<file path="src/rtl/instr_encoder_if.sv">
// Descriptor-in / machine-word-out stream bundle for the MIPS instruction encoder.
// The master side produces descriptors and consumes words. The slave side is the encoder.
interface instr_encoder_if;
   logic        in_valid;
   logic        in_ready;
   logic [5:0]  in_code;
   logic [4:0]  in_rs;
   logic [4:0]  in_rt;
   logic [4:0]  in_rd;
   logic [4:0]  in_shamt;
   logic [15:0] in_imm;
   logic [25:0] in_target;
   logic        out_valid;
   logic        out_ready;
   logic [31:0] out_word;
   logic [31:0] out_addr;
   logic [15:0] err_count;

   modport master (
      output in_valid, in_code, in_rs, in_rt, in_rd, in_shamt, in_imm, in_target, out_ready,
      input  in_ready, out_valid, out_word, out_addr, err_count
   );

   modport slave (
      input  in_valid, in_code, in_rs, in_rt, in_rd, in_shamt, in_imm, in_target, out_ready,
      output in_ready, out_valid, out_word, out_addr, err_count
   );
endinterface

</file>
<file path="src/rtl/instr_encoder.sv">
// Streaming MIPS assembler: internal instruction code plus fields in, 32-bit word and byte address out.
// Illegal codes are consumed and counted. Legal words queue in a small FIFO with contiguous addresses.
module instr_encoder #(
   parameter logic [31:0] BASE_ADDR = 32'h0000_3000,
   parameter int          DEPTH     = 4
) (
   input  logic           clk,
   input  logic           reset,
   instr_encoder_if.slave bus
);
   localparam int PTR_W = $clog2(DEPTH);
   localparam int CNT_W = $clog2(DEPTH + 1);

   typedef enum logic [5:0] {
      C_ILL = 6'd0, C_ADD, C_ADDU, C_SUB, C_SUBU, C_AND, C_OR, C_XOR, C_NOR, C_SLT, C_SLTU,
      C_SLLV, C_SRLV, C_SRAV, C_SLL, C_SRL, C_SRA, C_MULT, C_MULTU, C_DIV, C_DIVU,
      C_JR, C_JALR, C_MFHI, C_MFLO, C_MTHI, C_MTLO,
      C_ADDI, C_ADDIU, C_SLTI, C_SLTIU, C_ANDI, C_ORI, C_XORI, C_LB, C_LH, C_LW, C_LBU, C_LHU,
      C_SB, C_SH, C_SW, C_BEQ, C_BNE, C_LUI, C_BLEZ, C_BGTZ, C_BLTZ, C_BGEZ, C_J, C_JAL
   } code_t;

   // Field layout classes. Any field not named by the class is forced to zero.
   typedef enum logic [3:0] {
      K_ILL, K_RSTD, K_RTDS, K_RST, K_RS, K_RSD, K_RD, K_ISTI, K_ITI, K_ISI, K_J
   } kind_t;

   typedef struct packed {
      kind_t      kind;
      logic [5:0] op;
      logic [5:0] aux;
   } dec_t;

   dec_t        dec;
   logic        legal;
   logic [31:0] enc_word;

   always_comb begin
      dec = '{K_ILL, 6'h00, 6'h00};
      case (bus.in_code)
         C_ADD:   dec = '{K_RSTD, 6'h00, 6'h20};
         C_ADDU:  dec = '{K_RSTD, 6'h00, 6'h21};
         C_SUB:   dec = '{K_RSTD, 6'h00, 6'h22};
         C_SUBU:  dec = '{K_RSTD, 6'h00, 6'h23};
         C_AND:   dec = '{K_RSTD, 6'h00, 6'h24};
         C_OR:    dec = '{K_RSTD, 6'h00, 6'h25};
         C_XOR:   dec = '{K_RSTD, 6'h00, 6'h26};
         C_NOR:   dec = '{K_RSTD, 6'h00, 6'h27};
         C_SLT:   dec = '{K_RSTD, 6'h00, 6'h2A};
         C_SLTU:  dec = '{K_RSTD, 6'h00, 6'h2B};
         C_SLLV:  dec = '{K_RSTD, 6'h00, 6'h04};
         C_SRLV:  dec = '{K_RSTD, 6'h00, 6'h06};
         C_SRAV:  dec = '{K_RSTD, 6'h00, 6'h07};
         C_SLL:   dec = '{K_RTDS, 6'h00, 6'h00};
         C_SRL:   dec = '{K_RTDS, 6'h00, 6'h02};
         C_SRA:   dec = '{K_RTDS, 6'h00, 6'h03};
         C_MULT:  dec = '{K_RST,  6'h00, 6'h18};
         C_MULTU: dec = '{K_RST,  6'h00, 6'h19};
         C_DIV:   dec = '{K_RST,  6'h00, 6'h1A};
         C_DIVU:  dec = '{K_RST,  6'h00, 6'h1B};
         C_JR:    dec = '{K_RS,   6'h00, 6'h08};
         C_JALR:  dec = '{K_RSD,  6'h00, 6'h09};
         C_MFHI:  dec = '{K_RD,   6'h00, 6'h10};
         C_MFLO:  dec = '{K_RD,   6'h00, 6'h12};
         C_MTHI:  dec = '{K_RS,   6'h00, 6'h11};
         C_MTLO:  dec = '{K_RS,   6'h00, 6'h13};
         C_ADDI:  dec = '{K_ISTI, 6'h08, 6'h00};
         C_ADDIU: dec = '{K_ISTI, 6'h09, 6'h00};
         C_SLTI:  dec = '{K_ISTI, 6'h0A, 6'h00};
         C_SLTIU: dec = '{K_ISTI, 6'h0B, 6'h00};
         C_ANDI:  dec = '{K_ISTI, 6'h0C, 6'h00};
         C_ORI:   dec = '{K_ISTI, 6'h0D, 6'h00};
         C_XORI:  dec = '{K_ISTI, 6'h0E, 6'h00};
         C_LB:    dec = '{K_ISTI, 6'h20, 6'h00};
         C_LH:    dec = '{K_ISTI, 6'h21, 6'h00};
         C_LW:    dec = '{K_ISTI, 6'h23, 6'h00};
         C_LBU:   dec = '{K_ISTI, 6'h24, 6'h00};
         C_LHU:   dec = '{K_ISTI, 6'h25, 6'h00};
         C_SB:    dec = '{K_ISTI, 6'h28, 6'h00};
         C_SH:    dec = '{K_ISTI, 6'h29, 6'h00};
         C_SW:    dec = '{K_ISTI, 6'h2B, 6'h00};
         C_BEQ:   dec = '{K_ISTI, 6'h04, 6'h00};
         C_BNE:   dec = '{K_ISTI, 6'h05, 6'h00};
         C_LUI:   dec = '{K_ITI,  6'h0F, 6'h00};
         C_BLEZ:  dec = '{K_ISI,  6'h06, 6'h00};
         C_BGTZ:  dec = '{K_ISI,  6'h07, 6'h00};
         C_BLTZ:  dec = '{K_ISI,  6'h01, 6'h00};
         C_BGEZ:  dec = '{K_ISI,  6'h01, 6'h01};
         C_J:     dec = '{K_J,    6'h02, 6'h00};
         C_JAL:   dec = '{K_J,    6'h03, 6'h00};
         default: dec = '{K_ILL,  6'h00, 6'h00};
      endcase
   end

   // aux carries funct for R-type and the fixed rt selector for the rs/imm branch forms.
   always_comb begin
      legal    = 1'b1;
      enc_word = 32'h0;
      case (dec.kind)
         K_RSTD:  enc_word = {6'h00, bus.in_rs, bus.in_rt, bus.in_rd, 5'h00, dec.aux};
         K_RTDS:  enc_word = {6'h00, 5'h00, bus.in_rt, bus.in_rd, bus.in_shamt, dec.aux};
         K_RST:   enc_word = {6'h00, bus.in_rs, bus.in_rt, 10'h000, dec.aux};
         K_RS:    enc_word = {6'h00, bus.in_rs, 15'h0000, dec.aux};
         K_RSD:   enc_word = {6'h00, bus.in_rs, 5'h00, bus.in_rd, 5'h00, dec.aux};
         K_RD:    enc_word = {6'h00, 10'h000, bus.in_rd, 5'h00, dec.aux};
         K_ISTI:  enc_word = {dec.op, bus.in_rs, bus.in_rt, bus.in_imm};
         K_ITI:   enc_word = {dec.op, 5'h00, bus.in_rt, bus.in_imm};
         K_ISI:   enc_word = {dec.op, bus.in_rs, dec.aux[4:0], bus.in_imm};
         K_J:     enc_word = {dec.op, bus.in_target};
         default: legal = 1'b0;
      endcase
   end

   logic [31:0]      mem_word [DEPTH];
   logic [31:0]      mem_addr [DEPTH];
   logic [PTR_W-1:0] wr_ptr;
   logic [PTR_W-1:0] rd_ptr;
   logic [CNT_W-1:0] count;
   logic [31:0]      next_addr;
   logic [31:0]      last_word;
   logic [31:0]      last_addr;
   logic [15:0]      err_cnt;
   logic             accept;
   logic             push;
   logic             pop;

   assign bus.in_ready  = (count < CNT_W'(DEPTH));
   assign bus.out_valid = (count != '0);
   assign accept        = bus.in_valid && bus.in_ready;
   assign push          = accept && legal;
   assign pop           = bus.out_valid && bus.out_ready;
   assign bus.out_word  = bus.out_valid ? mem_word[rd_ptr] : last_word;
   assign bus.out_addr  = bus.out_valid ? mem_addr[rd_ptr] : last_addr;
   assign bus.err_count = err_cnt;

   always_ff @(posedge clk) begin
      if (reset) begin
         wr_ptr    <= '0;
         rd_ptr    <= '0;
         count     <= '0;
         next_addr <= BASE_ADDR;
         last_word <= 32'h0;
         last_addr <= BASE_ADDR;
         err_cnt   <= 16'h0;
      end else begin
         if (push) begin
            wr_ptr    <= wr_ptr + 1'b1;
            next_addr <= next_addr + 32'd4;
         end
         if (pop) begin
            rd_ptr    <= rd_ptr + 1'b1;
            last_word <= mem_word[rd_ptr];
            last_addr <= mem_addr[rd_ptr];
         end
         case ({push, pop})
            2'b10:   count <= count + 1'b1;
            2'b01:   count <= count - 1'b1;
            default: count <= count;
         endcase
         if (accept && !legal && err_cnt != 16'hFFFF) err_cnt <= err_cnt + 16'd1;
      end
   end

   // Storage needs no reset: entries are only visible while count says they are valid.
   always_ff @(posedge clk) begin
      if (push && !reset) begin
         mem_word[wr_ptr] <= enc_word;
         mem_addr[wr_ptr] <= next_addr;
      end
   end
endmodule

</file>
<file path="src/flat_wrapper.sv">
// flat-port wrapper written by rule: the top's interface ports become plain ports
module instr_encoder_flat 
#(
   parameter logic [31:0] BASE_ADDR = 32'h0000_3000,
   parameter int          DEPTH     = 4
)
  (clk, reset, bus_in_valid, bus_in_code, bus_in_rs, bus_in_rt, bus_in_rd, bus_in_shamt, bus_in_imm, bus_in_target, bus_out_ready, bus_in_ready, bus_out_valid, bus_out_word, bus_out_addr, bus_err_count);
  instr_encoder_if bus_i ();
  input  logic clk;
  input  logic reset;
  input wire logic [$bits(bus_i.in_valid)-1:0] bus_in_valid;
  input wire logic [$bits(bus_i.in_code)-1:0] bus_in_code;
  input wire logic [$bits(bus_i.in_rs)-1:0] bus_in_rs;
  input wire logic [$bits(bus_i.in_rt)-1:0] bus_in_rt;
  input wire logic [$bits(bus_i.in_rd)-1:0] bus_in_rd;
  input wire logic [$bits(bus_i.in_shamt)-1:0] bus_in_shamt;
  input wire logic [$bits(bus_i.in_imm)-1:0] bus_in_imm;
  input wire logic [$bits(bus_i.in_target)-1:0] bus_in_target;
  input wire logic [$bits(bus_i.out_ready)-1:0] bus_out_ready;
  output wire logic [$bits(bus_i.in_ready)-1:0] bus_in_ready;
  output wire logic [$bits(bus_i.out_valid)-1:0] bus_out_valid;
  output wire logic [$bits(bus_i.out_word)-1:0] bus_out_word;
  output wire logic [$bits(bus_i.out_addr)-1:0] bus_out_addr;
  output wire logic [$bits(bus_i.err_count)-1:0] bus_err_count;
  assign bus_i.in_valid = bus_in_valid;
  assign bus_i.in_code = bus_in_code;
  assign bus_i.in_rs = bus_in_rs;
  assign bus_i.in_rt = bus_in_rt;
  assign bus_i.in_rd = bus_in_rd;
  assign bus_i.in_shamt = bus_in_shamt;
  assign bus_i.in_imm = bus_in_imm;
  assign bus_i.in_target = bus_in_target;
  assign bus_i.out_ready = bus_out_ready;
  assign bus_in_ready = bus_i.in_ready;
  assign bus_out_valid = bus_i.out_valid;
  assign bus_out_word = bus_i.out_word;
  assign bus_out_addr = bus_i.out_addr;
  assign bus_err_count = bus_i.err_count;
  instr_encoder #(.BASE_ADDR(BASE_ADDR), .DEPTH(DEPTH)) u_core (.clk(clk), .reset(reset), .bus(bus_i));
endmodule
</file>
<file path="config.mk">
export PLATFORM = ihp-sg13g2
export DESIGN_NAME = instr_encoder_flat
export DESIGN_NICKNAME = d
export VERILOG_FILES = /design/src/rtl/instr_encoder_if.sv /design/src/rtl/instr_encoder.sv /design/src/flat_wrapper.sv
export SDC_FILE = /design/constraint.sdc
export NUM_CORES = 1
export LEC_CHECK = 0
export ABC_AREA = 1
export BUFFER_PORTS_ARGS = -buffer_cell sg13g2_buf_4
export CAP_MARGIN = 20
export CORE_ASPECT_RATIO = 0.5
export CORE_MARGIN = 20
export CORE_UTILIZATION = 45
export DETAILED_ROUTE_END_ITERATION = 16
export SLEW_MARGIN = 25
export SYNTH_ARGS = -nofsm -noshare
export SYNTH_HDL_FRONTEND = slang
export SYNTH_SLANG_ARGS = --single-unit
</file>
<file path="constraint.sdc">
create_clock -name clk -period 2.2 [get_ports clk]
set_input_delay 0.44 -clock clk [delete_from_list [all_inputs] [get_ports clk]]
set_output_delay 0.44 -clock clk [all_outputs]
set_load 0.01 [all_outputs]
</file>
==> metrics.txt, run 1 <==
Wirelength per Cell=23.05 um; Syn Inst Count=2,199; share of cells above drive strength 1=11.38%; Leak Pwr=2074 nW; status=complete, no violations; number of global-route vias before repair=15.78k; Remaining DRCs=0; Ports=154; final RePlAce weighted congestion=0.4968; max-slew violation count=0; Cell Area, Placed=38,640 um2; Metal3 WL=29,790 um; CTS tree=built; post-synthesis sequential area ratio=53.61%; clk buf depth=3; clock transition at the registers of the reported paths=0.03 ns; Syn Std Cell Area=32,900 um2; Nets=2,919; Rel. slew slack=85.51%; HP Class=flop to flop; post-layout util=58.30%; die width=422.4 um; post-DR vias/cell=5.427; max-cap violations=0; row count=49; tapcell count=0; Metal3 Track Usage GR=14.53%; endpoints failing hold=0; Psw=5.960 mW; synth warn=1; Iter 0 DRT Violations=681; antenna violations before repair=0; largest net degree at the start of global routing=9; post-DP HPWL=51,930 um; Synth top area share=53.61%; final wirelength=65,660 um; die area=97,660 um2; Port Buffers=150; Worst Tran Pin Value=0.3632 ns; cell-internal power=17.80 mW; final setup violating endpoints=0; CTS sink count=360; Post-synth top cells=dfrbpq_1 (360), a21oi_1 (334), nand2_1 (332); CP arrival=1.57 ns; area of the multi-input gates=12,320 um2; Worst VDD drop=14.59 mV; cell area after layout=41,260 um2; Die Y=231.2 um; htree depth=3; beginning of the worst register-to-register path=u_core.next_addr[3]$_SDFFE_PP0P_; grt ovf=0; WL Metal2=34,570 um; Setup Crit Path Kind=flop to output port; Metal4 wire len=1277 um; Core Region=70,770 um2; Critical Path Start Type=flop; #FFs+latches synth=360; Sequential cell area=17,640 um2; top cells by area, synth=dfrbpq_1 (54%), a21oi_1 (9.2%), o21ai_1 (9.0%); DR pass1 iterations=5; R2R cell count=12; required time worst endpoint=1.76 ns; Worst setup EP type=output port; Hold WS=0.2846 ns; top-count cell post-synth=dfrbpq_1; hold path depth=2; global route hottest layer=Metal2; prevailing post-synth register cell=dfrbpq_1; cts bufs inserted=54; GRT Total Usage=8.692%; Net Sw Frac=25.08%; Metal2 GRT Util=20.80%; worst min-delay path startpoint=u_core.mem_addr[3][11]$_DFFE_PP_; Root Driver=buf_16; Layout Skew=0.006947 ns; Metal4 Use GR=0.01708%; first-pass GRT wire length=103,300 um; Starting Density=46.49%; area delta synth->final=25.41%; via count=15.46k; maximum fanout along the worst path=8; Final period util=91.56%; max-fanout violation count=0; clock share of power=24.1%; post-layout min period=2.014 ns; Gate power share=26.0%; Netlist cell types=37; Pwr Total=23.77 mW; Avg Synthesized Cell Area=14.96 um2; later-pin clock latency in the skew report=0.28 ns; Yosys top cell by area=dfrbpq_1; filler instances=3,893; Reg power frac=50.0%; number of diodes=0; maximum operating frequency=496.4 MHz; pwr dens=576.0 nW/um2; final setup TNS=0 ns; ANT nets after route=0
kinds of logic after synthesis:
kind of cell           Yosys count  synth area share, %
AND/OR/NAND/NOR                683                16.15
buffers and inverters          421                8.934
flip-flops                     360                53.61
XOR/XNOR                        11               0.4853
other                            2              0.04412
multiplexers                    21                1.158
AO/OA/AOI/OAI                  701                19.62
power groups by stage:
| stage | logic [mW] | registers [mW] | clock network, mW |
|---|---|---|---|
| after floorplan | 3.40 | 11.8 | 0 |
| after global placement | 6.11 | 11.9 | 0 |
| after detailed placement | 6.21 | 11.9 | 0 |
| after CTS | 6.25 | 11.9 | 5.79 |
| after global routing | 6.96 | 12.0 | 6.03 |
| final | 6.17 | 11.9 | 5.72 |
through the flow:
step,instances,setup WS [ns]
2_1_floorplan,2560,0.2194
3_3_place_gp,2787,-0.01668
3_5_place_dp,2789,-0.04663
4_1_cts,2846,0.03743
5_1_grt,2848,-0.001749
6_report,2848,0.1856
flip-flops by register name, indices dropped and copies added (netlist names), named ones only:
register,cells
u_core.count,3
u_core.last_word,31
u_core.last_addr,30
u_core.rd_ptr,2
u_core.next_addr,30
u_core.bus.err_count,16
u_core.wr_ptr,2
u_core.mem_word,124
u_core.mem_addr,120
final cells by class:
| type | instances | area share (%) |
|---|---|---|
| Clock buffer | 57 | 6.266 |
| Multi-Input combinational cell | 1416 | 29.85 |
| Timing Repair Buffer | 433 | 11.77 |
| Tie cell | 363 | 6.385 |
| Sequential cell | 360 | 42.75 |
| Inverter | 219 | 2.981 |
cells in the final DEF (no fill, tap or decap), types with 3 or more instances in the layout:
cell      count
buf_4       157
and2_1        3
nor2_2        9
a221oi_1      3
buf_16       59
a22oi_1      34
buf_8        25
a21o_1        4
nand2_2      11
nand3b_1      3
buf_1       200
nand2_1     330
a21oi_1     334
nor3_1       43
mux2_1       21
nor2b_1      16
nand4_1       4
xnor2_1      11
nand2b_1      4
o21ai_1     325
inv_1       212
nor2_1      212
tiehi       360
tielo         3
inv_4         4
nand3_1      36
nor4_1        4
buf_2        49
dfrbpq_1    359
worst paths after layout:
kind / endpoint / slack, ns
min reg2reg: u_core.mem_addr[3][11]$_DFFE_PP_ / 0.28
max reg2reg: u_core.next_addr[29]$_SDFFE_PP0P_ / 0.30
min: u_core.mem_addr[3][11]$_DFFE_PP_ / 0.28
max: bus_out_addr[14] / 0.19
critical path, cell delays in order, from the launching register on:
cell and delay (ns):
dfrbpq_2 0.26, buf_16 0.12, buf_8 0.09, buf_2 0.09, buf_2 0.09, buf_2 0.12, buf_1 0.08, o21ai_1 0.09
nand2_1 0.12, a21oi_1 0.11, buf_4 0.11
repair_timing:
action / in CTS / in global routing
hold buffers: 0 / 0
pin swaps: 0 / 2
cloned: 0 / 0
endpoints found under the setup margin: 7 / 10
setup buffers: 0 / 2
gates resized for setup: 1 / 7
per-layer routing:
metal	share of wire, %	vias to the layer above
Metal3	45	191
Metal1	-	8409
Metal4	1.9	2
Metal2	53	6853
Metal5	0.040	-
(Power assumes the default switching activity.)
==> inputs of run 2 (changes only) <==
--- a/config.mk
+++ b/config.mk
@@ -11,6 +11,7 @@
 export CORE_ASPECT_RATIO = 0.5
 export CORE_MARGIN = 20
 export CORE_UTILIZATION = 45
+export CTS_BUF_LIST = sg13g2_buf_2
 export DETAILED_ROUTE_END_ITERATION = 16
 export SLEW_MARGIN = 25
 export SYNTH_ARGS = -nofsm -noshare
==> run 2 against run 1 <==
  * Non-clock buffer count rose by 95
  * Critical path type is now flop to flop
  * First-iteration DRC count rose by 6.0%
  * Final area rose by 0.54%
  * Sequential share of layout area fell by 0.22 points
  * The run now ends with max-fanout violations unresolved
  * Combinational power rose by 21%
  * Power fell by 8.3%
  * Count of clock-buffer cells in the layout rose by 40
  * Sequential cell count did not move
  * Die area did not move
  * Critical path depth rose by 15
  * Cell count rose by 5.8%
==> metrics.txt, run 2 (synthesized netlist as in run 1, its figures left out) <==
status=complete, but fails checks; failing checks=max-fanout violations; area delta synth->final=26.09%; Reg with most FFs=u_core.mem_word; HP Class=primary input to flop; Setup Crit Path Kind=flop to flop; die area=97,660 um2; cts bufs inserted=95; via count=15.98k; endpoints failing hold=0; row count=49; Worst setup EP type=flop; Largest regs=u_core.mem_word (124), u_core.mem_addr (120), u_core.last_word (31); Wirelength per Cell=22.52 um; max-fanout violation count=1; Ports=154; pwr dens=525.2 nW/um2; Rel. slew slack=84.58%; later-pin clock latency in the skew report=0.56 ns; slowest CP cell=dfrbpq_2; post-DP HPWL=51,930 um; Remaining DRCs=0; FF-to-FF End=u_core.last_word[13]$_SDFFE_PP0P_; cell mode on critical path=buf_1; Worst VDD drop=9.358 mV; most frequent cells in the layout=tiehi (360), dfrbpq_1 (356), o21ai_1 (325); htree depth=4; commonest non-fill, non-tap cell in the layout=tiehi; Metal3 WL=30,850 um; Nets=3,055; CTS sink count=360; Largest register FFs=124; Iter 0 DRT Violations=722; clock transition at the registers of the reported paths=0.07 ns; max-cap violations=0; Starting Density=46.49%; Post-Place Setup Slack=-0.04663 ns; antenna violations before repair=0; clk buf depth=3; post-DR vias/cell=5.307; CP arrival=2.63 ns; required time worst endpoint=2.64 ns; number of diodes=0; final worst slack=0.009619 ns; share of cells above drive strength 1=16.30%; hold endpoint=u_core.wr_ptr[1]$_SDFFE_PP0P_; Port Buffers=150; WL Metal2=35,610 um; CTS tree=built; first-pass GRT wire length=105,300 um; Core Region=70,770 um2; Leak Pwr=2031 nW; final RePlAce weighted congestion=0.4968; DR pass1 iterations=5; post-layout min period=2.190 ns; Critical Path Start Type=flop; R2R cell count=25; number of global-route vias before repair=16.17k; Final period util=99.56%; final setup violating endpoints=0; die width=422.4 um; Root Driver=buf_2; worst min-delay path startpoint=reset; final wirelength=67,840 um; maximum operating frequency=456.5 MHz; tapcell count=0; ANT nets after route=0; hold path depth=3; Worst Tran Pin Value=0.3866 ns; Layout Skew=0.03597 ns; Worst path max stage delay=0.28 ns; max-slew violation count=0; RSZ-0062 raised after global routing=true; filler instances=3,965; grt ovf=0; largest net degree at the start of global routing=17; Die Y=231.2 um; GRT Total Usage=8.845%; final setup TNS=0 ns; cts hold-fix bufs=0; Metal4 wire len=1375 um; Pwr Total=21.79 mW; FF-to-FF setup slack=0.01 ns; maximum fanout along the worst path=8
[run 2: worst max-delay path, delay by kind of cell, from the launching register on]
| kind | cells | cell delay (ns) |
|---|---|---|
| and+or+nand+nor | 1 | 0.05 |
| buffers and inverters | 21 | 1.58 |
| DFF | 1 | 0.28 |
| AOI/OAI and AO/OA | 3 | 0.19 |
[run 2: repair_timing]
item | in CTS | in global routing
setup endpoints to repair | 56 | 63
pin swaps | 15 | 42
gates resized for setup | 58 | 138
setup buffers | 50 | 52
cloned | 0 | 0
hold endpoints to repair | 0 | 0
[run 2: worst max path at each step]
stage                              start                                    end  slack, ns  cells past startpoint
after global placement    bus_in_code[2]       u_core.mem_word[1][17]$_DFFE_PP_      -0.02                     16
after detailed placement  bus_in_code[2]        u_core.mem_addr[2][3]$_DFFE_PP_      -0.05                     18
after floorplan           bus_in_code[1]  u_core.bus.err_count[12]$_SDFFE_PP0P_       0.22                     19
after global routing                flop      u_core.last_word[13]$_SDFFE_PP0P_      -0.15                     24
after CTS                           flop                        bus_out_addr[5]     -0.002                      8
final                               flop      u_core.last_word[13]$_SDFFE_PP0P_       0.01                     25
[run 2: metrics by stage]
step	cells	utilization [%]	hold slack [ns]	area, um2
6_report	3012	58.62	0.1889	41480
3_3_place_gp	2787	54.58	0.2764	38620
4_1_cts	2964	56.92	0.1479	40290
5_1_grt	3012	58.62	0.08311	41480
2_1_floorplan	2560	-	0.2622	35520
3_5_place_dp	2789	54.60	0.2811	38640
[run 2: layout make-up]
class                   count  area (um2)  area share (%)
repair buffers            528        6283           15.15
flip-flops and latches    360       17640           42.53
clock inverters            29       159.7          0.3849
inverters                 219        1237           2.983
clock buffers              97       880.0           2.121
tie cells                 363        2635           6.351
multi-input cells        1416       12650           30.48
[run 2: metal layers]
| layer | share of wire [%] | track usage (%) |
|---|---|---|
| Metal5 | 0 | 0 |
| Metal4 | 2.0 | 0.06405 |
| Metal3 | 45 | 15.10 |
| Metal2 | 52 | 20.74 |
[run 2: where the power goes]
part / switching, mW / internal, mW
Combinational: 3.91 / 3.56
Sequential: 0.528 / 11.3
Clock: 1.62 / 0.906
Total: 6.06 / 15.7
==> inputs of run 3 (changes only) <==
--- a/config.mk
+++ b/config.mk
@@ -6,14 +6,15 @@
 export NUM_CORES = 1
 export LEC_CHECK = 0
 export ABC_AREA = 1
-export BUFFER_PORTS_ARGS = -buffer_cell sg13g2_buf_4
 export CAP_MARGIN = 20
 export CORE_ASPECT_RATIO = 0.5
 export CORE_MARGIN = 20
 export CORE_UTILIZATION = 45
 export CTS_BUF_LIST = sg13g2_buf_2
 export DETAILED_ROUTE_END_ITERATION = 16
+export DONT_BUFFER_PORTS = 1
 export SLEW_MARGIN = 25
 export SYNTH_ARGS = -nofsm -noshare
 export SYNTH_HDL_FRONTEND = slang
 export SYNTH_SLANG_ARGS = --single-unit
+export TNS_END_PERCENT = 100
==> run 3 against run 2 <==
  * The run still ends with max-fanout violations unresolved
  * Power shrank 8.0%
  * Clock power grew 2%
  * Cell count shrank 7.8%
  * Setup slack gained 0.12 ns
  * Non-clock buffer count shrank 237
  * Critical path depth shrank 2
  * Sequential cell count is the same
  * Via count shrank 3.8%
  * Critical path type unchanged
  * Critical endpoint is now u_core.last_word[12]$_SDFFE_PP0P_
==> metrics.txt, run 3 (synthesized netlist as in run 1, its figures left out) <==
post-DR vias/cell=5.540; via count=15.38k; max-slew violation count=0; Remaining DRCs=0; FF-to-FF End=u_core.last_word[12]$_SDFFE_PP0P_; slowest CP cell=dfrbpq_2; max-cap violations=0; cts bufs inserted=95; Largest register FFs=124; tapcell count=0; die width=422.4 um; failing checks=max-fanout violations; required time worst endpoint=2.64 ns; Worst path max stage delay=0.25 ns; Port Buffers=0; CP arrival=2.52 ns; Pwr Total=20.04 mW; commonest non-fill, non-tap cell in the layout=tiehi; maximum operating frequency=482.0 MHz; number of diodes=0; Final period util=94.30%; final wirelength=66,760 um; later-pin clock latency in the skew report=0.56 ns; worst min-delay path startpoint=bus_in_imm[4]; share of cells above drive strength 1=11.64%; Iter 0 DRT Violations=729; first-pass GRT wire length=101,700 um; Reg with most FFs=u_core.mem_word; Setup Crit Path Kind=flop to flop; die area=97,660 um2; R2R cell count=23; HP Class=primary input to flop; Layout Skew=0.03592 ns; Starting Density=46.49%; Critical Path End=u_core.last_word[12]$_SDFFE_PP0P_; Core Region=70,770 um2; antenna violations before repair=0; row count=49; status=complete, but fails checks; number of global-route vias before repair=15.45k; area delta synth->final=15.40%; htree depth=4; Post-Place Setup Slack=-0.08023 ns; Largest regs=u_core.mem_word (124), u_core.mem_addr (120), u_core.last_word (31); final RePlAce weighted congestion=0.4940; Ports=154; CP cell instances=buf_8 -> buf_8 -> buf_8 -> buf_2 -> a21oi_1 -> a22oi_1 -> buf_2 -> buf_1 -> buf_1 -> buf_1 -> buf_1 -> buf_1 -> buf_1 -> buf_1 -> buf_1 -> buf_1 -> buf_1 -> buf_1 -> buf_1 -> buf_1 -> buf_1 -> buf_1 -> a21oi_1; most frequent cells in the layout=tiehi (360), dfrbpq_1 (357), o21ai_1 (325); final worst slack=0.1254 ns; FF-to-FF setup slack=0.13 ns; grt ovf=0; GRT Total Usage=8.635%; CTS tree=built; clock transition at the registers of the reported paths=0.06 ns; Nets=2,818; DR pass1 iterations=5; Worst VDD drop=20.63 mV; Worst setup EP type=flop; Critical Path Start Type=flop; largest net degree at the start of global routing=47; endpoints failing hold=0; max-fanout violation count=1; Die Y=231.2 um; Worst Tran Pin Value=0.3992 ns; pwr dens=527.8 nW/um2; Root Driver=buf_2; Rel. slew slack=84.08%; RSZ-0062 raised after global routing=true; Wirelength per Cell=24.05 um; CTS sink count=360; post-DP HPWL=50,580 um; clk buf depth=3; maximum fanout along the worst path=8; post-layout min period=2.075 ns; cell mode on critical path=buf_1; ANT nets after route=0; Leak Pwr=2186 nW; final setup violating endpoints=0
==> run 3: changes by cell type in the layout (fill, tap and decap cells not counted), sizes merged <==
cell         delta
inv             +1
buf           -240
dlygate4sd3     +3
==> run 3: metrics by stage <==
step	instance area (um2)	utilization (%)	hold slack, ns	instances	setup TNS [ns]
detailed placement	35880	50.70	0.2812	2601	-0.3194
finish	37970	53.65	0.1308	2776	0
global route	37970	53.65	0.02119	2776	-0.1484
floorplan	35520	-	0.2622	2560	0
global placement	35870	50.68	0.2770	2599	0
CTS	37240	52.62	0.0002384	2738	-0.0002677
==> run 3: cell type report <==
class                   count  area [um2]
clock inverters            30       172.4
fillers                  4100       32800
tie cells                 363        2635
flip-flops and latches    360       17640
clock buffers              97       880.0
multi-input cells        1416       12650
inverters                 219        1236
repair buffers            291        2752
==> run 3: repair_timing <==
action	CTS	global route
resized for setup	46	105
setup buffers	8	30
hold endpoints to repair	47	2
hold buffers	2	1
setup endpoints to repair	58	61
pin swaps	8	18
==> run 3: power by group <==
part / internal [mW] / switching [mW]
registers: 11.3 / 0.515
logic: 2.04 / 3.65
clock network: 0.910 / 1.66
==> run 3: per-layer routing <==
metal   wire [um]  track usage [%]  part of all wire [%]  up-vias
Metal5         16                0                 0.024        -
Metal4       1577          0.01708                   2.4        2
Metal3      31340            15.35                    47      260
Metal2      33820            19.53                    51     6913
Metal1          -                -                     -     8203
==> run 3: worst max-delay path, delay by kind of cell, from the launching register on <==
kind / cells / cell delay [ns]
buffers and inverters: 20 / 1.51
flip-flops: 1 / 0.25
AO/OA/AOI/OAI: 3 / 0.21
==> run 3: worst min-delay path by stage <==
stage / endpoint / slack (ns) / cells past startpoint
after floorplan: u_core.next_addr[31]$_SDFFE_PP0P_ / 0.26 / 1
after global placement: u_core.mem_addr[0][28]$_DFFE_PP_ / 0.28 / 2
after detailed placement: u_core.mem_addr[2][19]$_DFFE_PP_ / 0.28 / 2
after CTS: u_core.next_addr[19]$_SDFFE_PP0P_ / 0.0002 / 2
after global routing: u_core.mem_word[1][4]$_DFFE_PP_ / 0.02 / 2
final: u_core.mem_word[1][4]$_DFFE_PP_ / 0.13 / 2
